Note: the PDK is modified. The flow below ran on IHP SG13G2 with a modified .lib file, in which the cells' delays, pin capacitances and power were randomly rescaled. The results are therefore not those of the original IHP SG13G2. The other PDK files (.lef, .gds, wire RC) are unchanged.

==> src/rtl/apv_seq_pkg.sv <==
// Shared definitions for the APV readout sequencer: word tags, FSM states and
// the output word packers.
package apv_seq_pkg;

  localparam logic [3:0] TAG_HDR  = 4'hC;
  localparam logic [3:0] TAG_DATA = 4'h0;
  localparam logic [3:0] TAG_TRL  = 4'hE;

  typedef enum logic [2:0] {
    S_IDLE  = 3'd0,
    S_WAIT  = 3'd1,
    S_SEL   = 3'd2,
    S_MEAN  = 3'd3,
    S_HDR   = 3'd4,
    S_READ  = 3'd5,
    S_TRAIL = 3'd6
  } seq_state_e;

  function automatic logic [31:0] pack_hdr(input logic [4:0] ch, input logic [11:0] mean);
    return {TAG_HDR, ch, 11'b0, mean};
  endfunction

  function automatic logic [31:0] pack_data(input logic [4:0] ch, input logic [12:0] data);
    return {TAG_DATA, ch, 10'b0, data};
  endfunction

  function automatic logic [31:0] pack_trl(input logic [7:0] missed, input logic [19:0] evt_cnt);
    return {TAG_TRL, missed, evt_cnt};
  endfunction

endpackage

==> src/rtl/seq_skid2.sv <==
// Two-entry output buffer. Handshake: a word transfers on a clock edge where
// out_valid_o and out_ready_i are both high; push_i is honoured only while in_ready_o.
module seq_skid2 (
  input  logic        CLK,
  input  logic        RSTb,
  input  logic        push_i,
  input  logic [31:0] data_i,
  output logic        in_ready_o,
  output logic [31:0] out_data_o,
  output logic        out_valid_o,
  input  logic        out_ready_i,
  output logic [1:0]  slots_free_o
);

  logic [31:0] head_q, tail_q;
  logic [1:0]  count_q;
  logic        pop, push;

  assign pop  = (count_q != 2'd0) && out_ready_i;
  assign push = push_i && (count_q != 2'd2);

  always_ff @(posedge CLK or negedge RSTb) begin
    if (!RSTb) begin
      head_q  <= '0;
      tail_q  <= '0;
      count_q <= '0;
    end else begin
      case ({push, pop})
        2'b10: begin
          if (count_q == 2'd0) head_q <= data_i;
          else                 tail_q <= data_i;
          count_q <= count_q + 2'd1;
        end
        2'b01: begin
          head_q  <= tail_q;
          count_q <= count_q - 2'd1;
        end
        2'b11: begin
          if (count_q == 2'd1) head_q <= data_i;
          else begin
            head_q <= tail_q;
            tail_q <= data_i;
          end
        end
        default: ;
      endcase
    end
  end

  assign in_ready_o   = (count_q != 2'd2);
  assign out_data_o   = head_q;
  assign out_valid_o  = (count_q != 2'd0);
  // Slots that will be free once this cycle's pop has happened.
  assign slots_free_o = 2'd2 - count_q + {1'b0, pop};

endmodule

==> src/rtl/apv_readout_sequencer.sv <==
// Event builder: waits for all enabled APV channels, then drains each one's
// mean and data FIFOs in ascending order into a tagged 32-bit stream.
module apv_readout_sequencer
  import apv_seq_pkg::*;
#(
  parameter int N_CH        = 16,
  parameter int EVENT_WORDS = 130,
  parameter int TMO_W       = 16
) (
  input  logic               CLK,
  input  logic               RSTb,
  input  logic               ENABLE,
  input  logic [N_CH-1:0]    CH_MASK,
  input  logic [TMO_W-1:0]   TIMEOUT,
  input  logic [N_CH-1:0]    CH_EVENT_READY,
  input  logic [N_CH-1:0]    CH_FIFO_EMPTY,
  input  logic [13*N_CH-1:0] CH_DATA,
  input  logic [12*N_CH-1:0] CH_MEAN,
  output logic [N_CH-1:0]    CH_FIFO_RD,
  output logic [N_CH-1:0]    CH_RD_NEXT_MEAN,
  output logic [31:0]        OUT_DATA,
  output logic               OUT_VALID,
  input  logic               OUT_READY,
  output logic               EVENT_DONE,
  output logic               BUSY,
  output logic               TIMEOUT_ERR
);

  localparam int CH_W = (N_CH > 1) ? $clog2(N_CH) : 1;
  localparam int WL_W = $clog2(EVENT_WORDS + 1);
  localparam logic [WL_W-1:0] WL_INIT = WL_W'(EVENT_WORDS);

  seq_state_e       state_q, state_d;
  logic [N_CH-1:0]  active_q, active_d;
  logic [CH_W-1:0]  ch_q, ch_d;
  logic [WL_W-1:0]  words_left_q, words_left_d;
  logic [TMO_W-1:0] wait_cnt_q, wait_cnt_d;
  logic [7:0]       missed_q, missed_d;
  logic [19:0]      evt_cnt_q;
  logic             rd_pend_q, err_q;

  logic [N_CH-1:0]  ready_m;
  logic             all_ready, tmo_take, sel_found, rd_ok, mean_ok;
  logic [CH_W-1:0]  sel_idx;
  logic [12:0]      data_arr [N_CH];
  logic [11:0]      mean_arr [N_CH];
  logic [1:0]       slots_free;
  logic             skid_in_ready, push;
  logic [31:0]      push_data;

  function automatic logic [7:0] sat_count(input logic [N_CH-1:0] v);
    int n;
    n = 0;
    for (int i = 0; i < N_CH; i++) if (v[i]) n++;
    return (n > 255) ? 8'd255 : 8'(n);
  endfunction

  always_comb begin
    for (int i = 0; i < N_CH; i++) begin
      data_arr[i] = CH_DATA[13*i +: 13];
      mean_arr[i] = CH_MEAN[12*i +: 12];
    end
  end

  always_comb begin
    sel_idx = '0;
    for (int i = N_CH - 1; i >= 0; i--) if (active_q[i]) sel_idx = CH_W'(i);
  end

  assign sel_found = |active_q;
  assign ready_m   = CH_EVENT_READY & CH_MASK;
  assign all_ready = (ready_m == CH_MASK);
  assign tmo_take  = (state_q == S_WAIT) && ENABLE && !all_ready && (TIMEOUT != '0) &&
                     (wait_cnt_q == TIMEOUT) && (|ready_m);
  // A read is only issued if the word it returns next cycle is sure to fit.
  assign rd_ok     = (state_q == S_READ) && !CH_FIFO_EMPTY[ch_q] && (words_left_q != '0) &&
                     (slots_free > {1'b0, rd_pend_q});
  assign mean_ok   = (slots_free != 2'd0);

  always_ff @(posedge CLK or negedge RSTb) begin
    if (!RSTb) begin
      state_q      <= S_IDLE;
      active_q     <= '0;
      ch_q         <= '0;
      words_left_q <= '0;
      wait_cnt_q   <= '0;
      missed_q     <= '0;
      evt_cnt_q    <= '0;
      rd_pend_q    <= 1'b0;
      err_q        <= 1'b0;
    end else begin
      state_q      <= state_d;
      active_q     <= active_d;
      ch_q         <= ch_d;
      words_left_q <= words_left_d;
      wait_cnt_q   <= wait_cnt_d;
      missed_q     <= missed_d;
      rd_pend_q    <= rd_ok;
      if (EVENT_DONE) evt_cnt_q <= evt_cnt_q + 20'd1;
      if (!ENABLE)       err_q <= 1'b0;
      else if (tmo_take) err_q <= 1'b1;
    end
  end

  always_comb begin
    state_d      = state_q;
    active_d     = active_q;
    ch_d         = ch_q;
    words_left_d = words_left_q;
    wait_cnt_d   = wait_cnt_q;
    missed_d     = missed_q;
    case (state_q)
      S_IDLE: begin
        wait_cnt_d = '0;
        if (ENABLE && (CH_MASK != '0)) state_d = S_WAIT;
      end
      S_WAIT: begin
        if (!ENABLE) state_d = S_IDLE;
        else if (all_ready || tmo_take) begin
          state_d  = S_SEL;
          active_d = ready_m;
          missed_d = sat_count(CH_MASK & ~ready_m);
        end else if (!((TIMEOUT != '0) && (wait_cnt_q == TIMEOUT))) begin
          wait_cnt_d = wait_cnt_q + 1'b1;
        end
      end
      S_SEL: begin
        if (sel_found) begin
          state_d           = S_MEAN;
          ch_d              = sel_idx;
          active_d[sel_idx] = 1'b0;
          words_left_d      = WL_INIT;
        end else begin
          state_d = S_TRAIL;
        end
      end
      S_MEAN:  if (mean_ok) state_d = S_HDR;
      S_HDR:   state_d = S_READ;
      S_READ: begin
        if (rd_ok) words_left_d = words_left_q - 1'b1;
        if ((words_left_q == '0) && rd_pend_q) state_d = S_SEL;
      end
      S_TRAIL: if (skid_in_ready) state_d = S_IDLE;
      default: state_d = S_IDLE;
    endcase
  end

  always_comb begin
    CH_FIFO_RD      = '0;
    CH_RD_NEXT_MEAN = '0;
    push            = 1'b0;
    push_data       = '0;
    EVENT_DONE      = 1'b0;
    case (state_q)
      S_MEAN: CH_RD_NEXT_MEAN[ch_q] = mean_ok;
      S_HDR: begin
        push      = 1'b1;
        push_data = pack_hdr(5'(ch_q), mean_arr[ch_q]);
      end
      S_READ: begin
        CH_FIFO_RD[ch_q] = rd_ok;
        push             = rd_pend_q;
        push_data        = pack_data(5'(ch_q), data_arr[ch_q]);
      end
      S_TRAIL: begin
        push       = skid_in_ready;
        push_data  = pack_trl(missed_q, evt_cnt_q);
        EVENT_DONE = skid_in_ready;
      end
      default: ;
    endcase
  end

  assign BUSY        = (state_q != S_IDLE);
  assign TIMEOUT_ERR = err_q;

  seq_skid2 u_skid (
    .CLK          (CLK),
    .RSTb         (RSTb),
    .push_i       (push),
    .data_i       (push_data),
    .in_ready_o   (skid_in_ready),
    .out_data_o   (OUT_DATA),
    .out_valid_o  (OUT_VALID),
    .out_ready_i  (OUT_READY),
    .slots_free_o (slots_free)
  );

endmodule

==> config.mk <==
export PLATFORM = ihp-sg13g2
export DESIGN_NAME = apv_readout_sequencer
export DESIGN_NICKNAME = d
export VERILOG_FILES = /design/src/rtl/apv_seq_pkg.sv /design/src/rtl/seq_skid2.sv /design/src/rtl/apv_readout_sequencer.sv
export SDC_FILE = /design/constraint.sdc
export NUM_CORES = 1
export LEC_CHECK = 0
export ABC_AREA = 1
export BUFFER_PORTS_ARGS = -buffer_cell sg13g2_buf_4
export CORE_MARGIN = 20
export CORE_UTILIZATION = 40
export CTS_BUF_LIST = sg13g2_buf_4 sg13g2_buf_8 sg13g2_buf_16
export DETAILED_ROUTE_END_ITERATION = 6
export LIB_FILES = /design/modified/sg13g2_stdcell_typ_1p20V_25C.lib
export PLACE_DENSITY = 0.7
export SLEW_MARGIN = 25
export SYNTH_ARGS = -nofsm -noshare
export SYNTH_HDL_FRONTEND = slang
export SYNTH_SLANG_ARGS = --single-unit
==> constraint.sdc <==
create_clock -name CLK -period 4.55 [get_ports CLK]
set_clock_uncertainty 0.15 [all_clocks]
set_input_delay 0.455 -clock CLK [delete_from_list [all_inputs] [get_ports CLK]]
set_output_delay 0.455 -clock CLK [all_outputs]
set_load 0.02 [all_outputs]
==> ihp-sg13g2_excerpts/config.mk <==
# Excerpt of ihp-sg13g2/config.mk
# The design's config.mk overrides what is set with ?=.
export DONT_USE_CELLS += \
sg13g2_lgcp_1 \
sg13g2_sighold \
sg13g2_slgcp_1 \
sg13g2_dfrbp_2
export IO_PLACER_V ?= Metal2
export IO_PLACER_H ?= Metal3
export CORE_MARGIN ?= 17.5
export PLACE_DENSITY ?= 0.65
export MIN_ROUTING_LAYER    ?= Metal2
export MAX_ROUTING_LAYER    ?= Metal5
==> ihp-sg13g2_excerpts/tech.lef <==
# Excerpt of ihp-sg13g2/lef/sg13g2_tech.lef
LAYER Metal1
  TYPE ROUTING ;
  DIRECTION HORIZONTAL ;
  PITCH 0.42 ;
  WIDTH 0.16 ;
END Metal1
LAYER Metal2
  TYPE ROUTING ;
  DIRECTION VERTICAL ;
  PITCH 0.48 ;
  WIDTH 0.20 ;
END Metal2
LAYER Metal3
  TYPE ROUTING ;
  DIRECTION HORIZONTAL ;
  PITCH 0.42 ;
  WIDTH 0.20 ;
END Metal3
LAYER Metal4
  TYPE ROUTING ;
  DIRECTION VERTICAL ;
  PITCH 0.48 ;
  WIDTH 0.20 ;
END Metal4
LAYER Metal5
  TYPE ROUTING ;
  DIRECTION HORIZONTAL ;
  PITCH 0.42 ;
  WIDTH 0.20 ;
END Metal5
# Excerpt of ihp-sg13g2/lef/sg13g2_stdcell.lef
SITE CoreSite
  CLASS CORE ;
  SIZE 0.48 BY 3.78 ;
END CoreSite
==> ihp-sg13g2_excerpts/setRC.tcl <==
# Excerpt of ihp-sg13g2/setRC.tcl
# Resistance in kohm and capacitance in pF, per um of wire. Final timing uses extracted values instead.
set_layer_rc -layer Metal2 -resistance 2.53519E-03 -capacitance 1.69121E-04
set_layer_rc -layer Metal3 -resistance 1.54329E-03 -capacitance 1.82832E-04
set_layer_rc -layer Metal4 -resistance 6.31424E-04 -capacitance 1.66454E-04
set_layer_rc -layer Metal5 -resistance 6.84051E-04 -capacitance 8.57431E-05
set_wire_rc -signal -resistance 2.07259E-03 -capacitance 1.73072E-04
set_wire_rc -clock -resistance 2.48603E-03 -capacitance 1.44812E-04
==> ihp-sg13g2_excerpts/modified/cells.lib <==
/* modified .lib (not the original values) */
/* Excerpt of the modified library that the flow read. It holds, for a selection of cell families,
   the type with the most instances after synthesis of the first run. It also covers part of the
   worst setup path after synthesis of the first run. Delay tables are given for some arcs of that
   path, cut to the rows and columns near its slews and loads. Where several tables fit an arc's
   edges, the slowest sets its delay; tables that set no delay on this path are left out. Further
   tables are examples, with their first few index points only. Other cells, attributes and tables
   are omitted. */
/* /design/modified/sg13g2_stdcell_typ_1p20V_25C.lib (modified) */
library (sg13g2_stdcell_typ_1p20V_25C) {
  delay_model : table_lookup;
  capacitive_load_unit (1,pf);
  leakage_power_unit : "1pW";
  time_unit : "1ns";
  voltage_unit : "1V";
  nom_voltage : 1.2;
  power_lut_template (POWER_7x7ds1) {
    variable_1 : input_transition_time;
    variable_2 : total_output_net_capacitance;
  }
  lu_table_template (TIMING_DELAY_7x7ds1) {
    variable_1 : input_net_transition;
    variable_2 : total_output_net_capacitance;
  }
  power_lut_template (passive_POWER_7x1ds1) {
    variable_1 : input_transition_time;
  }
  cell (sg13g2_a21oi_1) {
    area : 9.072;
    cell_leakage_power : 185.453;
    pin (Y) {
      direction : "output";
      function : "!((A1*A2)+B1)";
      timing () {
        related_pin : "A1";
        timing_sense : negative_unate;
        timing_type : combinational;
        cell_rise (TIMING_DELAY_7x7ds1) {
          index_1 ("0.0186, 0.0966, 0.174");
          index_2 ("0.001, 0.0234");
          values ( \
            "0.0370591, 0.141175", \
            "0.0573918, 0.166818", \
            "0.0685219, 0.188377" \
          );
        }
      }
    }
    pin (A1) {
      direction : "input";
      capacitance : 0.00455102;
    }
    pin (A2) {
      direction : "input";
      capacitance : 0.00460473;
    }
    pin (B1) {
      direction : "input";
      capacitance : 0.00434622;
    }
  }
  cell (sg13g2_and2_1) {
    area : 9.072;
    pin (X) {
      direction : "output";
      function : "(A*B)";
      timing () {
        related_pin : "A";
        timing_sense : positive_unate;
        timing_type : combinational;
        cell_fall (TIMING_DELAY_7x7ds1) {
          index_1 ("0.0186, 0.0966, 0.174");
          index_2 ("0.001, 0.0234");
          values ( \
            "0.0355197, 0.0707477", \
            "0.0566606, 0.0927669", \
            "0.0698374, 0.106953" \
          );
        }
      }
    }
    pin (A) {
      direction : "input";
      capacitance : 0.00322905;
    }
    pin (B) {
      direction : "input";
      capacitance : 0.00322087;
    }
  }
  cell (sg13g2_and4_1) {
    area : 14.5152;
    cell_leakage_power : 191.405;
    pin (X) {
      direction : "output";
      function : "(A*B*C*D)";
    }
    pin (A) {
      direction : "input";
      capacitance : 0.00300961;
    }
    pin (B) {
      direction : "input";
      capacitance : 0.00316965;
    }
    pin (C) {
      direction : "input";
      capacitance : 0.00316381;
    }
    pin (D) {
      direction : "input";
      capacitance : 0.00317392;
    }
  }
  cell (sg13g2_buf_1) {
    area : 7.2576;
    cell_leakage_power : 148.928;
    pin (X) {
      direction : "output";
      function : "A";
      timing () {
        related_pin : "A";
        timing_sense : positive_unate;
        timing_type : combinational;
        cell_rise (TIMING_DELAY_7x7ds1) {
          index_1 ("0.0186, 0.0966");
          index_2 ("0.001, 0.0234, 0.039");
          values ( \
            "0.0308146, 0.0714953, 0.0985124", \
            "0.0514441, 0.0925214, 0.119582" \
          );
        }
      }
    }
    pin (A) {
      direction : "input";
      capacitance : 0.0026708;
    }
  }
  cell (sg13g2_dfrbpq_1) {
    area : 48.9888;
    cell_leakage_power : 1184.4;
    pin (Q) {
      direction : "output";
      function : "IQ";
      timing () {
        related_pin : "CLK";
        timing_sense : non_unate;
        timing_type : rising_edge;
        cell_rise (TIMING_DELAY_7x7ds1) {
          index_1 ("0.0186, 0.0966");
          index_2 ("0.001, 0.0234");
          values ( \
            "0.090661, 0.128502", \
            "0.112452, 0.150627" \
          );
        }
      }
    }
    pin (CLK) {
      direction : "input";
      capacitance : 0.00409913;
      internal_power () {
        rise_power (passive_POWER_7x1ds1) {
          index_1 ("0.0186, 0.0966, 0.174");
          values ( \
            "0.00596527, 0.00575667, 0.00577093" \
          );
        }
      }
    }
    pin (D) {
      direction : "input";
      capacitance : 0.00210104;
    }
    pin (RESET_B) {
      direction : "input";
      capacitance : 0.00752826;
    }
    ff (IQ,IQN) {
      clear : "RESET_B'";
      clocked_on : "CLK";
      next_state : "D";
    }
  }
  cell (sg13g2_inv_1) {
    area : 5.4432;
    cell_leakage_power : 106.475;
    pin (Y) {
      direction : "output";
      function : "!(A)";
      timing () {
        related_pin : "A";
        timing_sense : negative_unate;
        timing_type : combinational;
        cell_rise (TIMING_DELAY_7x7ds1) {
          index_1 ("0.0186, 0.0966");
          index_2 ("0.001, 0.0234");
          values ( \
            "0.0141896, 0.0585789", \
            "0.027485, 0.0878915" \
          );
        }
      }
    }
    pin (A) {
      direction : "input";
      capacitance : 0.00335492;
    }
  }
  cell (sg13g2_mux2_1) {
    area : 18.144;
    cell_leakage_power : 605.994;
    pin (X) {
      direction : "output";
      function : "(!S*A0)+(S*A1)";
      timing () {
        related_pin : "A0";
        timing_sense : positive_unate;
        timing_type : combinational;
        cell_rise (TIMING_DELAY_7x7ds1) {
          index_1 ("0.0186, 0.0966");
          index_2 ("0.001, 0.0234");
          values ( \
            "0.0544337, 0.103091", \
            "0.0789026, 0.127789" \
          );
        }
      }
    }
    pin (A0) {
      direction : "input";
      capacitance : 0.00428205;
    }
    pin (A1) {
      direction : "input";
      capacitance : 0.0044423;
    }
    pin (S) {
      direction : "input";
      capacitance : 0.00777748;
    }
  }
  cell (sg13g2_nand2_1) {
    area : 7.2576;
    cell_leakage_power : 164.929;
    pin (Y) {
      direction : "output";
      function : "!(A*B)";
      timing () {
        related_pin : "A";
        timing_sense : negative_unate;
        timing_type : combinational;
        cell_rise (TIMING_DELAY_7x7ds1) {
          index_1 ("0.0186, 0.0966");
          index_2 ("0.001, 0.0234");
          values ( \
            "0.0145395, 0.0555906", \
            "0.0279716, 0.0828883" \
          );
        }
        cell_fall (TIMING_DELAY_7x7ds1) {
          index_1 ("0.0186, 0.0966, 0.174");
          index_2 ("0.001, 0.0234");
          values ( \
            "0.0192956, 0.0794509", \
            "0.033876, 0.105983", \
            "0.0420945, 0.128767" \
          );
        }
      }
      timing () {
        related_pin : "B";
        timing_sense : negative_unate;
        timing_type : combinational;
        cell_fall (TIMING_DELAY_7x7ds1) {
          index_1 ("0.0186, 0.0966");
          index_2 ("0.001, 0.0234");
          values ( \
            "0.022439, 0.082032", \
            "0.0382044, 0.105638" \
          );
        }
      }
      internal_power () {
        related_pin : "B";
        rise_power (POWER_7x7ds1) {
          index_1 ("0.0186, 0.0966");
          index_2 ("0.001, 0.0234");
          values ( \
            "0.00157288, 0.00169185", \
            "0.00144987, 0.00158208" \
          );
        }
      }
    }
    pin (A) {
      direction : "input";
      capacitance : 0.00409802;
    }
    pin (B) {
      direction : "input";
      capacitance : 0.00422893;
    }
  }
  cell (sg13g2_nor4_1) {
    area : 10.8864;
    cell_leakage_power : 219.476;
    pin (Y) {
      direction : "output";
      function : "!(A+B+C+D)";
      timing () {
        related_pin : "A";
        timing_sense : negative_unate;
        timing_type : combinational;
        cell_rise (TIMING_DELAY_7x7ds1) {
          index_1 ("0.0186, 0.0966, 0.174");
          index_2 ("0.001, 0.0234");
          values ( \
            "0.108918, 0.359646", \
            "0.132691, 0.384153", \
            "0.148531, 0.402303" \
          );
        }
      }
    }
    pin (A) {
      direction : "input";
      capacitance : 0.0034945;
    }
    pin (B) {
      direction : "input";
      capacitance : 0.00351351;
    }
    pin (C) {
      direction : "input";
      capacitance : 0.00347763;
    }
    pin (D) {
      direction : "input";
      capacitance : 0.00331413;
    }
  }
  cell (sg13g2_o21ai_1) {
    area : 9.072;
    cell_leakage_power : 192.493;
    pin (Y) {
      direction : "output";
      function : "!((A1+A2)*B1)";
      timing () {
        related_pin : "A1";
        timing_sense : negative_unate;
        timing_type : combinational;
        cell_rise (TIMING_DELAY_7x7ds1) {
          index_1 ("0.0186, 0.0966");
          index_2 ("0.001, 0.0234");
          values ( \
            "0.0568153, 0.190083", \
            "0.0810461, 0.217627" \
          );
        }
      }
      internal_power () {
        related_pin : "B1";
        rise_power (POWER_7x7ds1) {
          index_1 ("0.0186, 0.0966");
          index_2 ("0.001, 0.0234");
          values ( \
            "0.00127734, 0.0016647", \
            "0.00116167, 0.00148667" \
          );
        }
      }
    }
    pin (A1) {
      direction : "input";
      capacitance : 0.00414701;
    }
    pin (A2) {
      direction : "input";
      capacitance : 0.00410894;
    }
    pin (B1) {
      direction : "input";
      capacitance : 0.00394784;
    }
  }
  cell (sg13g2_or2_1) {
    area : 9.072;
    cell_leakage_power : 204.513;
    pin (X) {
      direction : "output";
      function : "(A+B)";
      timing () {
        related_pin : "A";
        timing_sense : positive_unate;
        timing_type : combinational;
        cell_rise (TIMING_DELAY_7x7ds1) {
          index_1 ("0.0186, 0.0966, 0.174");
          index_2 ("0.001, 0.0234, 0.039");
          values ( \
            "0.043966, 0.095426, 0.129304", \
            "0.0729537, 0.124822, 0.158741", \
            "0.0916477, 0.144194, 0.178081" \
          );
        }
      }
    }
    pin (A) {
      direction : "input";
      capacitance : 0.003555;
    }
    pin (B) {
      direction : "input";
      capacitance : 0.00330785;
    }
  }
  cell (sg13g2_tielo) {
    area : 7.2576;
    cell_leakage_power : 81.5657;
    pin (L_LO) {
      direction : "output";
      function : "0";
    }
  }
  cell (sg13g2_xnor2_1) {
    area : 14.5152;
    cell_leakage_power : 397.325;
    pin (Y) {
      direction : "output";
      function : "!(A^B)";
      timing () {
        related_pin : "A";
        timing_sense : positive_unate;
        timing_type : combinational;
        when : "B";
        cell_fall (TIMING_DELAY_7x7ds1) {
          index_1 ("0.0186, 0.0966");
          index_2 ("0.001, 0.0234");
          values ( \
            "0.0384442, 0.090693", \
            "0.0576364, 0.109995" \
          );
        }
      }
      timing () {
        related_pin : "B";
        timing_sense : positive_unate;
        timing_type : combinational;
        when : "A";
        cell_rise (TIMING_DELAY_7x7ds1) {
          index_1 ("0.0186, 0.0966");
          index_2 ("0.001, 0.0234, 0.039");
          values ( \
            "0.0367588, 0.0728438, 0.0959602", \
            "0.0541787, 0.0910775, 0.114409" \
          );
        }
      }
      timing () {
        related_pin : "B";
        timing_sense : non_unate;
        timing_type : combinational;
        cell_rise (TIMING_DELAY_7x7ds1) {
          index_1 ("0.0186, 0.0966");
          index_2 ("0.001, 0.0234");
          values ( \
            "0.0254556, 0.0973134", \
            "0.0407371, 0.11676" \
          );
        }
      }
    }
    pin (A) {
      direction : "input";
      capacitance : 0.00668993;
    }
    pin (B) {
      direction : "input";
      capacitance : 0.00605509;
    }
  }
}
# results with the modified .lib
Yosys cells after proc, flatten, opt, wreduce, memory -nomap -nowiden. Index checks and enable logic that the tools add are counted.

Flip-flop bits (word level): 143. Bits in latches: 0. Bits in writable memories: 0. Memory bits (read-only): 0. Bits of input ports: 468. Output and inout bits: 68. Word-level logic and storage cells: 246. Memories: 0.

Add/subtract/negate cells: 22. $mul: 0. Div/mod/pow operators: 0. Magnitude comparators: 7. Equal/unequal tests: 28. Shift operators: 0. Multiplexer cells: 126. Bitwise gates (word level): 8. Reductions and logical operators: 43.

Operators with widths (number): $mux W32 (67); $add A32 B2 Y32 const B (15); $pmux W32 S3 (2); $mux W16 (8); $and A16 B16 Y16 (5); $mux W4 (16); $pmux W16 S2 (2); $pmux W32 S2 (1); $bmux W13 S4 (1); $bmux W12 S4 (1); $eq A16 B16 Y1 (2); $gt A32 B9 Y1 const B (1); $not A16 Y16 (2); $reduce_bool A16 Y1 (2); $reduce_or A16 Y1 (2); $mux W13 (2); $mux W12 (2); $mux W8 (3); $ne A2 B2 Y1 const B (11); $mux W3 (7); $pmux W3 S7 (1); $add A20 B1 Y20 const B (1); $add A16 B1 Y16 const B (1); $pmux W8 S2 (1); other kinds (35) (78).

Logic depth before layout (Yosys ltp). Gate-level depths: netlist of the first run.

Word-level depth: 88. Depth in mapped cells: 25. Mapped depth without buffers: 25.

Modules after synthesis. A second synthesis of the first run with hierarchy kept.

Cells, all modules: 2035. Area total of the unflattened synthesis: 22141.1 µm².

Modules (own cells, without submodules): apv_readout_sequencer (instances 1, cells an instance 1631, area each 16130.0 µm², seq. area each 3625.2 µm²); seq_skid2 (instances 1, cells an instance 404, area each 6011.1 µm², seq. area each 3233.3 µm²).

Least setup slack after synthesis of the first run. OpenSTA, ideal clock, no wires.

Path kind: input-to-reg. From: in CH_EVENT_READY[0]. To: reg missed_q[3]. Setup time: 0.066 ns. Data arrival time: 1.803 ns. Required time: 4.334 ns. Setup slack: 2.531 ns. Cell stages on the path: 25. Buffers on the path: 0. Path through: inv_1 > nand2_1 > xnor2_1 > xnor2_1 > xnor2_1 > xnor2_1 > xnor2_1 > xnor2_1 > xnor2_1 > xnor2_1 > xnor2_1 > xnor2_1 > nand2_1 > and2_1 > xnor2_1 > xnor2_1 > xnor2_1 > nand2_1 > inv_1 > nand2_1 > inv_1 > nand2_1 > nand2_1 > nand2_1 > nand2_1.

Longest elaborated chain between the ends: 84. Elaborated cells on any way between the ends: 93. Those cells by class: add/sub (15); order compare (1); eq/ne (1); mux (65); bitwise (3); reduce/logical (8).

RTL lines: from (decl) (line apv_readout_sequencer.sv:15) `input logic [N_CH-1:0] CH_EVENT_READY,`; $and A16 B16 Y16 * (line apv_readout_sequencer.sv:71) `assign ready_m = CH_EVENT_READY & CH_MASK;`; $not A16 Y16 (line apv_readout_sequencer.sv:122) `missed_d = sat_count(CH_MASK & ~ready_m);`; $and A16 B16 Y16 (line apv_readout_sequencer.sv:122); $mux W1 (line apv_readout_sequencer.sv:54) `for (int i = 0; i < N_CH; i++) if (v[i]) n++;`; $mux W32 (line apv_readout_sequencer.sv:119) `else if (all_ready || tmo_take) begin`; $mux W32 (line apv_readout_sequencer.sv:118) `if (!ENABLE) state_d = S_IDLE;`; $mux W32 (line apv_readout_sequencer.sv:112) `case (state_q)`; $add A32 B2 Y32 (line apv_readout_sequencer.sv:54); [... 68 more ...]; $mux W32 (line apv_readout_sequencer.sv:112); $add A32 B2 Y32 (line apv_readout_sequencer.sv:54); $mux W32 (line apv_readout_sequencer.sv:54); $mux W32 (line apv_readout_sequencer.sv:119); $mux W32 (line apv_readout_sequencer.sv:118); $mux W32 (line apv_readout_sequencer.sv:112); $gt A32 B9 Y1 (line apv_readout_sequencer.sv:55) `return (n > 255) ? 8'd255 : 8'(n);`; $mux W8 (line apv_readout_sequencer.sv:55); to (signal assigned) (line apv_readout_sequencer.sv:97) `missed_q <= missed_d;`; to (decl) (line apv_readout_sequencer.sv:38) `logic [7:0] missed_q, missed_d;`.

Mark *: on every way between the ends. The rest lies on a longest branch, timed or not. The select of a mux whose other input is x is not followed. A chain may end at the register's enable or synchronous reset.

Final worst setup path of the first run.
From: reg ch_q[1]. To: out CH_FIFO_RD[4].

Longest elaborated chain between the ends: 8. Elaborated cells on any way between the ends: 13. Those cells by class: order compare (2); mux (5); bitwise (1); reduce/logical (5).

RTL lines: from (decl) (line apv_readout_sequencer.sv:35) `logic [CH_W-1:0] ch_q, ch_d;`; from (signal assigned) (line apv_readout_sequencer.sv:94) `ch_q <= ch_d;`; branches (longest 6 deep; another with $lt A4 B5 Y1); $and A16 B16 Y16 (no line) *; $mux W16 * (line apv_readout_sequencer.sv:154) `case (state_q)`; to (decl) (line apv_readout_sequencer.sv:19) `output logic [N_CH-1:0] CH_FIFO_RD,`.

Every way passes the cells marked *. The select of a mux whose other input is x is not followed.

Use of the excerpt's cells after synthesis of the first run.
Cells by type: inv_1 (number 438, area 2384.1 µm²); o21ai_1 (number 431, area 3910.0 µm²); nand2_1 (number 415, area 3011.9 µm²); dfrbpq_1 (number 134, area 6564.5 µm²); buf_1 (number 104, area 754.8 µm²); xnor2_1 (number 56, area 812.9 µm²); a21oi_1 (number 19, area 172.4 µm²); mux2_1 (number 18, area 326.6 µm²); nor4_1 (number 16, area 174.2 µm²); or2_1 (number 8, area 72.6 µm²); and4_1 (number 2, area 29.0 µm²); and2_1 (number 2, area 18.1 µm²); tielo (number 1, area 7.3 µm²); other types (22) (number 294, area 2971.9 µm²); total (number 1938, area 21210.3 µm²).

Slew, load and delay along the worst setup path after synthesis of the first run. OpenSTA, ideal clock, no wires.

Path kind: input-to-reg. Input arrival: 0.4550 ns.

Arcs: inv_1 (timing arc A to Y, transitions fall to rise, slew at the input 0.0000 ns, fanout 1, load capacitance 0.0042 pF, cell delay 0.0167 ns, output arrival 0.4717 ns); nand2_1 (timing arc A to Y, transitions rise to fall, slew at the input 0.0147 ns, fanout 3, load capacitance 0.0147 pF, cell delay 0.0550 ns, output arrival 0.5268 ns); xnor2_1 (timing arc A to Y, transitions fall to fall, slew at the input 0.0592 ns, fanout 1, load capacitance 0.0060 pF, cell delay 0.0602 ns, output arrival 0.5870 ns); xnor2_1 (timing arc B to Y, transitions fall to rise, slew at the input 0.0316 ns, fanout 3, load capacitance 0.0135 pF, cell delay 0.0684 ns, output arrival 0.6554 ns); xnor2_1 (timing arc B to Y, transitions rise to rise, slew at the input 0.0767 ns, fanout 1, load capacitance 0.0061 pF, cell delay 0.0580 ns, output arrival 0.7134 ns); xnor2_1 (timing arc B to Y, transitions rise to rise, slew at the input 0.0476 ns, fanout 3, load capacitance 0.0154 pF, cell delay 0.0783 ns, output arrival 0.7917 ns); xnor2_1 (timing arc B to Y, transitions rise to rise, slew at the input 0.0849 ns, fanout 2, load capacitance 0.0102 pF, cell delay 0.0695 ns, output arrival 0.8612 ns); xnor2_1 (timing arc B to Y, transitions rise to rise, slew at the input 0.0653 ns, fanout 2, load capacitance 0.0105 pF, cell delay 0.0661 ns, output arrival 0.9273 ns); xnor2_1 (timing arc B to Y, transitions rise to rise, slew at the input 0.0651 ns, fanout 2, load capacitance 0.0102 pF, cell delay 0.0652 ns, output arrival 0.9925 ns); xnor2_1 (timing arc B to Y, transitions rise to rise, slew at the input 0.0641 ns, fanout 3, load capacitance 0.0147 pF, cell delay 0.0797 ns, output arrival 1.0722 ns); xnor2_1 (timing arc B to Y, transitions rise to rise, slew at the input 0.0826 ns, fanout 3, load capacitance 0.0163 pF, cell delay 0.0895 ns, output arrival 1.1617 ns); xnor2_1 (timing arc B to Y, transitions rise to rise, slew at the input 0.0902 ns, fanout 2, load capacitance 0.0086 pF, cell delay 0.0652 ns, output arrival 1.2269 ns); nand2_1 (timing arc A to Y, transitions rise to fall, slew at the input 0.0588 ns, fanout 3, load capacitance 0.0140 pF, cell delay 0.0654 ns, output arrival 1.2922 ns); and2_1 (timing arc A to X, transitions fall to fall, slew at the input 0.0605 ns, fanout 2, load capacitance 0.0101 pF, cell delay 0.0613 ns, output arrival 1.3536 ns); xnor2_1 (timing arc B to Y, transitions fall to rise, slew at the input 0.0265 ns, fanout 3, load capacitance 0.0144 pF, cell delay 0.0702 ns, output arrival 1.4238 ns); xnor2_1 (timing arc B to Y, transitions rise to rise, slew at the input 0.0800 ns, fanout 2, load capacitance 0.0102 pF, cell delay 0.0685 ns, output arrival 1.4922 ns); xnor2_1 (timing arc B to Y, transitions rise to rise, slew at the input 0.0650 ns, fanout 2, load capacitance 0.0074 pF, cell delay 0.0575 ns, output arrival 1.5498 ns); nand2_1 (timing arc A to Y, transitions rise to fall, slew at the input 0.0521 ns, fanout 3, load capacitance 0.0114 pF, cell delay 0.0559 ns, output arrival 1.6056 ns); inv_1 (timing arc A to Y, transitions fall to rise, slew at the input 0.0512 ns, fanout 1, load capacitance 0.0042 pF, cell delay 0.0269 ns, output arrival 1.6326 ns); nand2_1 (timing arc A to Y, transitions rise to fall, slew at the input 0.0218 ns, fanout 2, load capacitance 0.0099 pF, cell delay 0.0441 ns, output arrival 1.6767 ns); inv_1 (timing arc A to Y, transitions fall to rise, slew at the input 0.0469 ns, fanout 1, load capacitance 0.0044 pF, cell delay 0.0266 ns, output arrival 1.7033 ns); nand2_1 (timing arc B to Y, transitions rise to fall, slew at the input 0.0219 ns, fanout 1, load capacitance 0.0040 pF, cell delay 0.0312 ns, output arrival 1.7345 ns); nand2_1 (timing arc A to Y, transitions fall to rise, slew at the input 0.0278 ns, fanout 1, load capacitance 0.0042 pF, cell delay 0.0221 ns, output arrival 1.7567 ns); nand2_1 (timing arc A to Y, transitions rise to fall, slew at the input 0.0220 ns, fanout 1, load capacitance 0.0040 pF, cell delay 0.0282 ns, output arrival 1.7848 ns); nand2_1 (timing arc A to Y, transitions fall to rise, slew at the input 0.0273 ns, fanout 1, load capacitance 0.0021 pF, cell delay 0.0181 ns, output arrival 1.8030 ns).

Data arrival time: 1.8030 ns. Required time: 4.3339 ns. Setup slack: 2.5310 ns.

# results with the modified .lib
==> results of run 1 <==
==> layer usage <==
metal	track usage	vias up	part of all wire
Metal1	-	7476	-
Metal2	0.3652	7151	0.49
Metal3	0.2301	610	0.44
Metal4	0.009258	22	0.062
Metal5	0.001461	-	0.0043
==> final cells by class <==
| type | count | area [um2] | share of cell area |
|---|---|---|---|
| Sequential cell | 134 | 6565 | 0.2130 |
| Multi-Input combinational cell | 1255 | 11380 | 0.3692 |
| Inverter | 440 | 2413 | 0.07831 |
| Clock buffer | 55 | 1591 | 0.05164 |
| Timing Repair Buffer | 687 | 8854 | 0.2873 |
| Tie cell | 2 | 14.52 | 0.0004710 |
==> worst max-delay path by stage <==
| stage | startpoint | end | slack, ns | cells after the start |
|---|---|---|---|---|
| final | ch_q[1] | CH_FIFO_RD[4] | 2.17 | 14 |
| after CTS | ch_q[1] | CH_FIFO_RD[4] | 2.20 | 14 |
| after floorplan | CH_EVENT_READY[0] | missed_q[3] | 2.53 | 25 |
| after detailed placement | CH_EVENT_READY[1] | missed_q[3] | 2.32 | 26 |
| after global placement | CH_EVENT_READY[0] | missed_q[3] | 2.38 | 26 |
| after global routing | ch_q[0] | CH_FIFO_RD[4] | 2.06 | 16 |
==> cells in the final DEF, fill, tap and decap left out, types with 2 or more instances in the layout <==
| master | netlist | routed |
|---|---|---|
| a21o_1 | 15 | 15 |
| a21oi_1 | 19 | 19 |
| a22oi_1 | 2 | 2 |
| and2_1 | 2 | 2 |
| and4_1 | 2 | 2 |
| buf_1 | 104 | 154 |
| buf_16 | 1 | 16 |
| buf_4 | 1 | 539 |
| buf_8 | 1 | 33 |
| dfrbpq_1 | 134 | 134 |
| inv_1 | 438 | 438 |
| mux2_1 | 18 | 18 |
| nand2_1 | 415 | 415 |
| nand2_2 | 5 | 5 |
| nand2b_1 | 38 | 38 |
| nand3_1 | 139 | 139 |
| nand3b_1 | 4 | 4 |
| nand4_1 | 42 | 42 |
| nor2_1 | 13 | 13 |
| nor2_2 | 2 | 2 |
| nor2b_1 | 5 | 5 |
| nor2b_2 | 4 | 4 |
| nor3_1 | 3 | 3 |
| nor4_1 | 16 | 16 |
| o21ai_1 | 431 | 431 |
| or2_1 | 8 | 8 |
| tielo | 1 | 2 |
| xnor2_1 | 56 | 56 |
| xor2_1 | 13 | 13 |
==> flip-flops by register name (all words and copies together), names as in the netlist <==
register and count:
ch_q 4, wait_cnt_q 16, words_left_q 8, TIMEOUT_ERR 1
active_q 16, u_skid.tail_q 29, u_skid.out_data_o 29, evt_cnt_q 20
state_q 3, missed_q 5, rd_pend_q 1, u_skid.count_q 2
==> synthesized netlist by cell type <==
library cell / n / area, um2
mux2_1: 18 / 326.6
xor2_1: 13 / 188.7
nor3_1: 3 / 27.22
nor2b_2: 4 / 50.80
tielo: 1 / 7.258
and2_1: 2 / 18.14
nand3b_1: 4 / 50.80
nand3_1: 139 / 1261
buf_1: 104 / 754.8
buf_16: 1 / 45.36
nor2b_1: 5 / 45.36
nor2_2: 2 / 21.77
nand2b_1: 38 / 344.7
and2_2: 1 / 10.89
buf_4: 1 / 14.52
nand2_2: 5 / 54.43
inv_4: 1 / 10.89
or2_1: 8 / 72.58
inv_1: 438 / 2384
inv_8: 1 / 18.14
nor3_2: 1 / 16.33
xnor2_1: 56 / 812.9
o21ai_1: 431 / 3910
a22oi_1: 2 / 21.70
buf_8: 1 / 23.59
a21oi_1: 19 / 172.4
nor2_1: 13 / 94.35
nand2_1: 415 / 3012
buf_2: 1 / 9.072
a21o_1: 15 / 190.5
dfrbpq_1: 134 / 6564
nand4_1: 42 / 457.2
a221oi_1: 1 / 14.52
nor4_1: 16 / 174.2
and4_1: 2 / 29.03
==> worst max-delay path, cell delays in order (launching register included) <==
cell	delay [ns]
dfrbpq_1	0.13
nor2_1	0.37
buf_1	0.16
buf_1	0.11
nand2_1	0.04
and4_1	0.06
o21ai_1	0.11
a221oi_1	0.06
nand2_1	0.05
inv_1	0.07
buf_1	0.10
buf_1	0.15
nand3_1	0.05
inv_1	0.03
buf_4	0.05
==> stage by stage <==
step / instances / hold slack, ns / worst slack [ns] / cell area [um2] / power (uW)
3_3_place_gp: 2518 / 0.01104 / 2.382 / 29220 / 3839
2_1_floorplan: 1939 / 0.004989 / 2.531 / 21220 / 2961
3_5_place_dp: 2518 / 0.01269 / 2.322 / 29220 / 3888
5_1_grt: 2573 / 0.02196 / 2.062 / 30820 / 5519
6_report: 2573 / 0.01614 / 2.171 / 30820 / 5167
4_1_cts: 2573 / 0.01687 / 2.195 / 30820 / 5141
==> power breakdown <==
part           switching (uW)  internal [uW]
sequential                182           1120
combinational            1930            709
clock                     531            696
==> logic make-up after synthesis <==
family                 Yosys count
other                            1
XOR/XNOR                        69
AO/OA/AOI/OAI                  468
flip-flops                     134
buffers and inverters          548
multiplexers                    18
AND/OR/NAND/NOR                700
==> key figures, run 1 <==
Status
  – Outcome: complete, but fails checks
  – Failing checks: fanout limit

Floorplanning
  – Chip height: 270.3 um
  – Initial Util: 0.4068
  – Die Width: between 200 and 300 um
  – Core area: between 50000 and 60000 um2
  – Die Area: around 73000 um2
  – Tapcell Cnt: 0
  – I/O pin count: 536
  – FP Rows: 60

Logic synthesis
  – Yosys reg bits: roughly 130
  – Xor/xnor share of the synthesized area: 0.04722
  – Sequential-to-total area share from yosys stat: 0.3095
  – Simple-Gate Fraction of Synth Area: 0.2707
  – Distinct cells, synth: 35
  – Main combinational cell family by area after synthesis: simple AND/OR/NAND/NOR gates
  – Post-Synthesis Cells: between 1500 and 2000
  – Complex-gate fraction of the synthesized area: 0.2032
  – Ys Warns: 1
  – Mux cell area share after synthesis: 0.01540
  – Post-Syn Area per Cell: approximately 11 um2
  – Mapped cell area: ~21000 um2

Clock network
  – Clock sink count: about 130
  – Hold buffer count at cts: 0
  – Setup repair bufs after CTS: 0
  – Register clock-pin slew on the reported worst setup and hold paths: approximately 0.02 ns
  – Clock tree buffer depth: 3
  – CTS tree: built
  – CTS resizes: 0
  – Htree depth: 5
  – Clock root cell: buf_8
  – TritonCTS Buffers: 49
  – Clock Latency Late Sink: ~0.23 ns

STA
  – # setup viols final: 0
  – Unrepaired setup endpoints after global routing: no
  – Fin. Hold Viols: 0
  – Slew @ Worst Pin: around 0.47 ns
  – Relative slew slack: 0.8135
  – Min Tclk post-route: approximately 2.4 ns
  – Max Fclk: 420.3 MHz
  – Pins over their fanout limit: 1
  – Final Max Slew Viols: 0
  – Final worst-path cycle share: 0.5229
  – Final TNS setup: 0 ns

Routing
  – DRT Pass-1 Iters: 5
  – Initial DRC count: around 1200
  – WL/cell: 32.55 um
  – Metal3 Routed Length: roughly 37 mm
  – Metal4 wire len: 5.174 mm
  – Final wirelength: ~84 mm
  – Post-route ant nets: 0
  – Wl on Metal2: 41.21 mm
  – Vias post-DR: 15259
  – Residual DRC: 0
  – Via-to-Cell Ratio: 5.930

Power
  – Leakage power: 2.284 uW
  – VDD IR-drop max: around 6.5 mV
  – Pwr/cell area: ~170 nW/um2

Job
  – Max_cap viols: 0

Min path
  – HP Class: flop to flop
  – Worst hold path depth: 1
  – Hold_sp: evt_cnt_q[14]
  – Sink of the worst hold path: evt_cnt_q[14]

Cells and area
  – Final Util: 0.5910
  – Share of cells above drive strength 1: 0.2344
  – Final nets: 3037
  – Number of diodes: 0
  – Filler cell count in the final layout: roughly 3000
  – Layout area overhead: 45.29%

Placed design
  – Port buffer count: about 530
  – Hpwl dp: around 74 mm
  – Final GP Congestion: between 0.7 and 0.8

Critical path
  – Startpoint type of the worst setup path: flop
  – CP Data Required Time: between 3 and 4 ns
  – Worst endpoint data arrival time: about 1.8 ns
  – Reg-to-reg critical path endpoint: evt_cnt_q[19]
  – Critical path class: flop to primary output
  – Max FO, Critical Path: 8
  – Reg2Reg Setup Slack: around 2.6 ns
  – CP Capture Type: primary output
  – Worst r2r src: state_q[0]
  – Worst Reg-to-Reg Cells: 20

Global routing
  – First-pass GRT wire length: 119.3 mm
  – Vias in the first global route: 14904
  – Grt total ovfl: 0
  – Overall Global Routing Usage: 0.1477
  – Largest net degree at the start of global routing: 17
  – Antenna violations before repair: 0
(Power assumes the default switching activity.)
==> run 2, diff against run 1 <==
PLACE_DENSITY = 0.72   (was 0.7)
clock period = 2.1 ns   (was 4.55 ns; I/O delays follow)
# results with the modified .lib
==> run 2 against run 1 <==
Cell count rose by 0.58%. Power rose by 120%. Non-clock buffer count rose by 15. The flow still finishes with violations (fanout limit). Largest cell class unchanged.
==> key figures, run 2 (synthesis results as in run 1) <==
Status
  – Outcome: complete, but fails checks (unchanged)
  – Failing checks: fanout limit (unchanged)

Critical path
  – Buf/Inv on CP: 5 (was 7)
  – Worst path most repeated cell: xnor2_1 (was buf_1)
  – Max FO, Critical Path: 3 (was 8)
  – CP Data Required Time: 2.10 ns (was 3.94 ns)
  – CP Capture Type: flop (was primary output)
  – Reg-to-reg critical path endpoint: evt_cnt_q[19] (unchanged)
  – Startpoint type of the worst setup path: input pin (was flop)
  – Worst Reg-to-Reg Cells: 20 (unchanged)
  – Worst endpoint data arrival time: 1.98 ns (was 1.77 ns)
  – Top Family by Delay on Critical Path: XOR/XNOR gates (was buffers and inverters)
  – Critical path class: input pin to flop (was flop to primary output)
  – Worst r2r src: state_q[0] (unchanged)
  – Reg2Reg Setup Slack: 0.14 ns (was 2.55 ns)
  – CP max stage delay: 0.23 ns (was 0.37 ns)
  – Worst path slowest cell: dlygate4sd3_1 (was nor2_1)

Floorplanning
  – FP Rows: 60 (unchanged)
  – Core area: 52150 um2 (unchanged)
  – Initial Util: 0.4068 (unchanged)
  – Chip height: 270.3 um (unchanged)
  – Tapcell Cnt: 0 (unchanged)
  – Die Area: 73050 um2 (unchanged)
  – Die Width: 270.3 um (unchanged)
  – I/O pin count: 536 (unchanged)

Power
  – VDD IR-drop max: 13.91 mV (was 6.503 mV)
  – Leakage power: 2.280 uW (was 2.284 uW)
  – Overall power: 11190 uW (was 5167 uW)
  – Pwr/cell area: 361.2 nW/um2 (was 167.7 nW/um2)

Routing
  – WL/cell: 31.81 um (was 32.55 um)
  – Vias post-DR: 15449 (was 15259)
  – DRT Pass-1 Iters: 4 (was 5)
  – Post-route ant nets: 0 (unchanged)
  – Final wirelength: 82.32 mm (was 83.74 mm)
  – Residual DRC: 0 (unchanged)
  – Via-to-Cell Ratio: 5.969 (was 5.930)
  – Initial DRC count: 1040 (was 1192)

STA
  – Fin. Hold Viols: 0 (unchanged)
  – Slew @ Worst Pin: 0.4297 ns (was 0.4675 ns)
  – Relative slew slack: 0.8286 (was 0.8135)
  – Final worst-path cycle share: 0.9425
  – Pins over their fanout limit: 1 (unchanged)
  – Min Tclk post-route: 1.979 ns
  – # setup viols final: 0 (unchanged)
  – Final Max Slew Viols: 0 (unchanged)
  – Max Fclk: 505.2 MHz

Cells and area
  – Commonest non-fill, non-tap cell in the layout: buf_4 (unchanged)
  – Non-Filler Instances: 2588 (was 2573)
  – Final nets: 3052 (was 3037)
  – Commonest cells after routing, fill and taps aside: 539 x buf_4, 438 x inv_1, 431 x o21ai_1 (unchanged)
  – Number of diodes: 0 (unchanged)
  – Share of cells above drive strength 1: 0.2361 (was 0.2344)
  – Layout area overhead: 46.05% (was 45.29%)
  – Post-route design area: 30980 um2 (was 30820 um2)

Clock network
  – Clock tree buffer depth: 3 (unchanged)
  – Register clock-pin slew on the reported worst setup and hold paths: 0.02 ns (about the same)
  – Htree depth: 5 (unchanged)
  – CTS tree: built (unchanged)
  – Clock Latency Late Sink: 0.23 ns (about the same)
  – TritonCTS Buffers: 49 (unchanged)
  – Clock root cell: buf_8 (unchanged)
  – Clock sink count: 134 (unchanged)

Min path
  – HP Class: input pin to flop (was flop to flop)
  – Sink of the worst hold path: u_skid.count_q[0] (was evt_cnt_q[14])
  – Worst hold path depth: 4 (was 1)
  – Hold_sp: OUT_READY (was evt_cnt_q[14])

Global routing
  – Largest net degree at the start of global routing: 17 (unchanged)
  – Antenna violations before repair: 0 (unchanged)
  – Grt total ovfl: 0 (unchanged)
  – Vias in the first global route: 14859 (was 14904)
  – First-pass GRT wire length: 117.8 mm (was 119.3 mm)
  – Overall Global Routing Usage: 0.1453 (was 0.1477)

Placed design
  – Port buffer count: 533 (unchanged)
  – Final GP Congestion: 0.7164 (was 0.7175)
  – Post-DP Area: 29240 um2 (was 29220 um2)
  – Hpwl dp: 72.67 mm (was 73.58 mm)
  – Dpl cells: 2518 (unchanged)

Job
  – Max_cap viols: 0 (unchanged)
## run 2: cell count changes in the layout (fill, tap and decap cells not counted)
| cell | delta |
|---|---|
| nand2_1 | -1 |
| buf_2 | +7 |
| buf_1 | +4 |
| nand2_2 | +1 |
| dlygate4sd3_1 | +4 |
## run 2: per-stage QoR
| step | TNS [ns] | setup slack (ns) | util | hold slack (ns) |
|---|---|---|---|---|
| finish | 0 | 0.1207 | 0.5941 | 0.01120 |
| global route | -0.02984 | -0.02170 | 0.5941 | 0.01003 |
| CTS | 0 | 0.1124 | 0.5925 | 0.006590 |
| detailed placement | 0 | 0.1155 | 0.5607 | 0.01532 |
| global placement | 0 | 0.1787 | 0.5607 | 0.01057 |
| floorplan | 0 | 0.2738 | - | 0.004989 |
## run 2: worst max-delay path by stage
| stage | end | slack [ns] | cells after the start | start |
|---|---|---|---|---|
| floorplan | evt_cnt_q[19] | 0.27 | 22 | state_q[0] |
| global placement | missed_q[3] | 0.18 | 26 | CH_EVENT_READY[0] |
| detailed placement | missed_q[3] | 0.12 | 26 | CH_EVENT_READY[0] |
| CTS | missed_q[3] | 0.11 | 27 | CH_EVENT_READY[0] |
| global route | missed_q[3] | -0.02 | 27 | CH_EVENT_READY[0] |
| finish | missed_q[3] | 0.12 | 27 | CH_EVENT_READY[0] |
## run 2: where the power goes
group | internal [uW] | total, uW | switching (uW)
combinational | 1560 | 5700 | 4140
sequential | 2430 | 2830 | 407
clock | 1510 | 2660 | 1150
## run 2: worst min-delay path, delay by kind of cell
| family | cells | cell delay, ns |
|---|---|---|
| XOR/XNOR | 1 | 0.04 |
| buffers and inverters | 2 | 0.09 |
| AND/OR/NAND/NOR | 1 | 0.03 |
## run 2: what timing repair did
action                                  CTS  global route
hold endpoints to repair                  5             0
resized for setup                         0             1
setup buffers                             0            11
endpoints found under the setup margin    0             2
hold buffers                              4             0
## run 2: area by class of cell
cell class / instances / area, um2
sequential: 134 / 6565
fill: 2999 / 21170
tie: 2 / 14.52
inverter: 440 / 2413
multi-input combinational: 1255 / 11380
timing repair buffer: 702 / 9012
clock buffer: 55 / 1591
## run 2: routing by layer
layer   track usage  routed length (um)
Metal4     0.008071                4988
Metal3       0.2264               36560
Metal5    0.0003770                 115
Metal2       0.3614               40660
==> run 3, diff against run 2 <==
ABC_AREA = unset   (was 1)
CELL_PAD_IN_SITES_DETAIL_PLACEMENT = 0   (was unset)
CELL_PAD_IN_SITES_GLOBAL_PLACEMENT = 1   (was unset)
CORE_UTILIZATION = 35   (was 40)
PLACE_DENSITY = 0.82   (was 0.72)
# results with the modified .lib
==> run 3 against run 2 <==
The run still ends with fanout limit unresolved. Setup slack worse by 0.026 ns. Highest routed layer unchanged. Critical path depth is 11 lower. Wire length is 3.9% lower. Synthesized cell count is 35% lower. Non-clock buffer count is 16 higher. Cell count is 27% lower. Critical path type unchanged. First-iteration DRC count is 8.8% lower. Die area is 9.5% higher.
==> key figures, run 3 <==
Status
  – Outcome: complete, but fails checks (unchanged)
  – Failing checks: fanout limit (unchanged)

Logic synthesis
  – Cell taking the most area after synthesis: dfrbpq_1 (unchanged)
  – Simple-Gate Fraction of Synth Area: 0.1976 (was 0.2707)
  – Mux cell area share after synthesis: 0.2590 (was 0.01540)
  – Commonest cells post-synth: 145 x nand2_1, 139 x nor2_1, 134 x dfrbpq_1 (was 438 x inv_1, 431 x o21ai_1, 415 x nand2_1)
  – Mapped cell area: 20630 um2 (was 21210 um2)
  – Synth top area share: 0.3183 (was 0.3095)
  – Xor/xnor share of the synthesized area: 0.04786 (was 0.04722)
  – Yosys reg bits: 134 (unchanged)
  – Post-Syn Area per Cell: 16.42 um2 (was 10.94 um2)
  – Complex-gate fraction of the synthesized area: 0.1202 (was 0.2032)
  – Top cells by area, synth: dfrbpq_1 32%, mux4_1 24%, nand2_1 5.1% (was dfrbpq_1 31%, o21ai_1 18%, nand2_1 14%)
  – Distinct cells, synth: 40 (was 35)
  – Ys Warns: 1 (unchanged)
  – Sequential-to-total area share from yosys stat: 0.3183 (was 0.3095)
  – Post-Synthesis Cells: 1256 (was 1938)
  – Dominant synthesized flop cell: dfrbpq_1 (unchanged)
  – Main combinational cell family by area after synthesis: multiplexers (was simple AND/OR/NAND/NOR gates)
  – Most common cell in the netlist: nand2_1 (was inv_1)

Critical path
  – CP Data Required Time: 2.11 ns (was 2.10 ns)
  – Worst r2r src: wait_cnt_q[10] (was state_q[0])
  – Startpoint type of the worst setup path: input pin (unchanged)
  – Max FO, Critical Path: 4 (was 3)
  – Worst Reg-to-Reg Cells: 14 (was 20)
  – CP Capture Type: flop (unchanged)
  – Critical path class: input pin to flop (unchanged)
  – Reg-to-reg critical path endpoint: active_q[0] (was evt_cnt_q[19])
  – Reg2Reg Setup Slack: 0.14 ns (about the same)
  – Worst endpoint data arrival time: 2.02 ns (was 1.98 ns)

Min path
  – Worst hold path depth: 3 (was 4)
  – Sink of the worst hold path: active_q[12] (was u_skid.count_q[0])
  – HP Class: input pin to flop (unchanged)
  – Hold_sp: CH_MASK[12] (was OUT_READY)

Placed design
  – Post-DP Area: 28490 um2 (was 29240 um2)
  – Setup WS pre-CTS: 0.04311 ns (was 0.1155 ns)
  – Hpwl dp: 69.77 mm (was 72.67 mm)
  – Final GP Congestion: 0.7369 (was 0.7164)
  – Port buffer count: 533 (unchanged)

Routing
  – Initial DRC count: 949 (was 1040)
  – Residual DRC: 0 (unchanged)
  – Final wirelength: 79.15 mm (was 82.32 mm)
  – Metal3 Routed Length: 37.05 mm (was 36.56 mm)
  – Wl on Metal2: 38.69 mm (was 40.66 mm)
  – WL/cell: 41.68 um (was 31.81 um)
  – Post-route ant nets: 0 (unchanged)
  – Metal4 wire len: 3.361 mm (was 4.988 mm)
  – DRT Pass-1 Iters: 4 (unchanged)
  – Vias post-DR: 12263 (was 15449)
  – Via-to-Cell Ratio: 6.458 (was 5.969)

Cells and area
  – Area of the multi-input gates: 12880 um2 (was 11380 um2)
  – Filler cell count in the final layout: 3189 (was 2999)
  – Number of diodes: 0 (unchanged)
  – Commonest non-fill, non-tap cell in the layout: buf_4 (unchanged)
  – Post-route design area: 30610 um2 (was 30980 um2)
  – FF+latch area: 6565 um2 (unchanged)
  – Share of cells above drive strength 1: 0.3307 (was 0.2361)
  – Commonest cells after routing, fill and taps aside: 540 x buf_4, 145 x nand2_1, 139 x nor2_1 (was 539 x buf_4, 438 x inv_1, 431 x o21ai_1)
  – Final nets: 2363 (was 3052)
  – Layout area overhead: 48.42% (was 46.05%)

Job
  – Max_cap viols: 0 (unchanged)

Global routing
  – Antenna violations before repair: 0 (unchanged)
  – Overall Global Routing Usage: 0.1275 (was 0.1453)
  – Grt total ovfl: 0 (unchanged)
  – First-pass GRT wire length: 110.5 mm (was 117.8 mm)
  – Largest net degree at the start of global routing: 17 (unchanged)
  – Vias in the first global route: 12991 (was 14859)

STA
  – Slew @ Worst Pin: 0.4463 ns (was 0.4297 ns)
  – Relative slew slack: 0.8220 (was 0.8286)
  – Min setup slack post-route: 0.09498 ns (was 0.1207 ns)
  – Final worst-path cycle share: 0.9548 (was 0.9425)
  – Final Max Slew Viols: 0 (unchanged)
  – Final TNS setup: 0 ns (unchanged)
  – Fin. Hold Viols: 0 (unchanged)
  – Max Fclk: 498.7 MHz (was 505.2 MHz)
  – # setup viols final: 0 (unchanged)
  – Pins over their fanout limit: 1 (unchanged)
  – Min Tclk post-route: 2.005 ns (was 1.979 ns)
  – Unrepaired setup endpoints after global routing: no

Power
  – Internal: 6388 uW (was 5494 uW)
  – Combinational Power Share: 0.553 (was 0.509)
  – Seq pwr share: 0.232 (was 0.253)
  – Pwr/cell area: 400.2 nW/um2 (was 361.2 nW/um2)
  – Sw Share: 0.4784 (was 0.5089)
  – Clock group share of total power: 0.216 (was 0.238)
  – Leakage power: 2.921 uW (was 2.280 uW)
  – Sw Pwr: 5861 uW (was 5694 uW)
  – VDD IR-drop max: 8.920 mV (was 13.91 mV)

Floorplanning
  – Tapcell Cnt: 0 (unchanged)
  – FP Rows: 63 (was 60)
  – I/O pin count: 536 (unchanged)
  – Die Area: 79950 um2 (was 73050 um2)
  – Chip height: 282.8 um (was 270.3 um)
  – Initial Util: 0.3573 (was 0.4068)
  – Core area: 57730 um2 (was 52150 um2)
  – Die Width: 282.8 um (was 270.3 um)

Clock network
  – Clock Latency Late Sink: 0.23 ns (about the same)
  – Clock tree buffer depth: 3 (unchanged)
  – TritonCTS Buffers: 49 (unchanged)
  – Register clock-pin slew on the reported worst setup and hold paths: 0.02 ns (about the same)
  – Clock root cell: buf_8 (unchanged)
  – CTS tree: built (unchanged)
  – Htree depth: 5 (unchanged)
  – CTS resizes: 0 (unchanged)
  – Clock sink count: 134 (unchanged)
## run 3: layer usage
layer | share of wire | global-route usage
Metal5 | 0.00061 | 0
Metal4 | 0.042 | 0.007840
Metal3 | 0.47 | 0.2122
Metal2 | 0.49 | 0.2995
## run 3: worst max-delay path, cell delays in order
cell and delay [ns]:
dlygate4sd3_1 0.22, buf_4 0.04, nand2b_2 0.08, xnor2_1 0.06, buf_1 0.09, mux2_2 0.14
a22oi_1 0.18, a21oi_1 0.13, nor4_1 0.18, a221oi_1 0.06, buf_1 0.08, xor2_1 0.08
nand3_1 0.09, a221oi_1 0.18, nor3_2 0.07, or3_1 0.10
## run 3: cell type report
type	instances	share of cell area
tie cells	2	0.0004742
multi-input cells	958	0.4209
repair buffers	718	0.3065
inverters	32	0.005690
clock buffers	55	0.05198
flip-flops and latches	134	0.2144
## run 3: logic make-up after synthesis
logic type                count (synthesis)
AOI/OAI and AO/OA                       257
buffers and inverters                   163
and+or+nand+nor                         482
xor gates and xnor gates                 68
muxes                                   151
other                                     1
DFF                                     134
## run 3: power groups by stage
| stage | logic [uW] | registers (uW) | clock network, uW |
|---|---|---|---|
| 6_report | 6770 | 2840 | 2640 |
| 5_1_grt | 7300 | 2910 | 2790 |
| 4_1_cts | 6760 | 2850 | 2660 |
| 3_5_place_dp | 6710 | 2850 | 0 |
| 3_3_place_gp | 6640 | 2830 | 0 |
| 2_1_floorplan | 4760 | 2870 | 0 |
## run 3: metrics by stage
stage / hold slack, ns / total power, uW / instances / utilization
after floorplan: -0.0005978 / 7630 / 1257 / -
after global placement: 0.005819 / 9473 / 1808 / 0.4936
after detailed placement: 0.008553 / 9559 / 1808 / 0.4936
after CTS: 0.001811 / 12270 / 1892 / 0.5293
after global routing: 0.003987 / 13000 / 1899 / 0.5303
final: 0.006663 / 12250 / 1899 / 0.5303
## run 3: what timing repair did
item | 4_1_cts | 5_1_grt
hold buffers | 29 | 0
hold endpoints to repair | 20 | 0
setup endpoints to repair | 0 | 2
setup buffers | 0 | 7
## run 3: worst max-delay path by stage
stage,endpoint,start,slack [ns]
detailed placement,missed_q[2],CH_EVENT_READY[2],0.04
global placement,missed_q[2],CH_EVENT_READY[2],0.14
global route,missed_q[3],CH_EVENT_READY[2],0.02
floorplan,missed_q[2],CH_EVENT_READY[1],0.28
finish,missed_q[2],CH_EVENT_READY[2],0.09
CTS,missed_q[2],CH_EVENT_READY[2],0.06
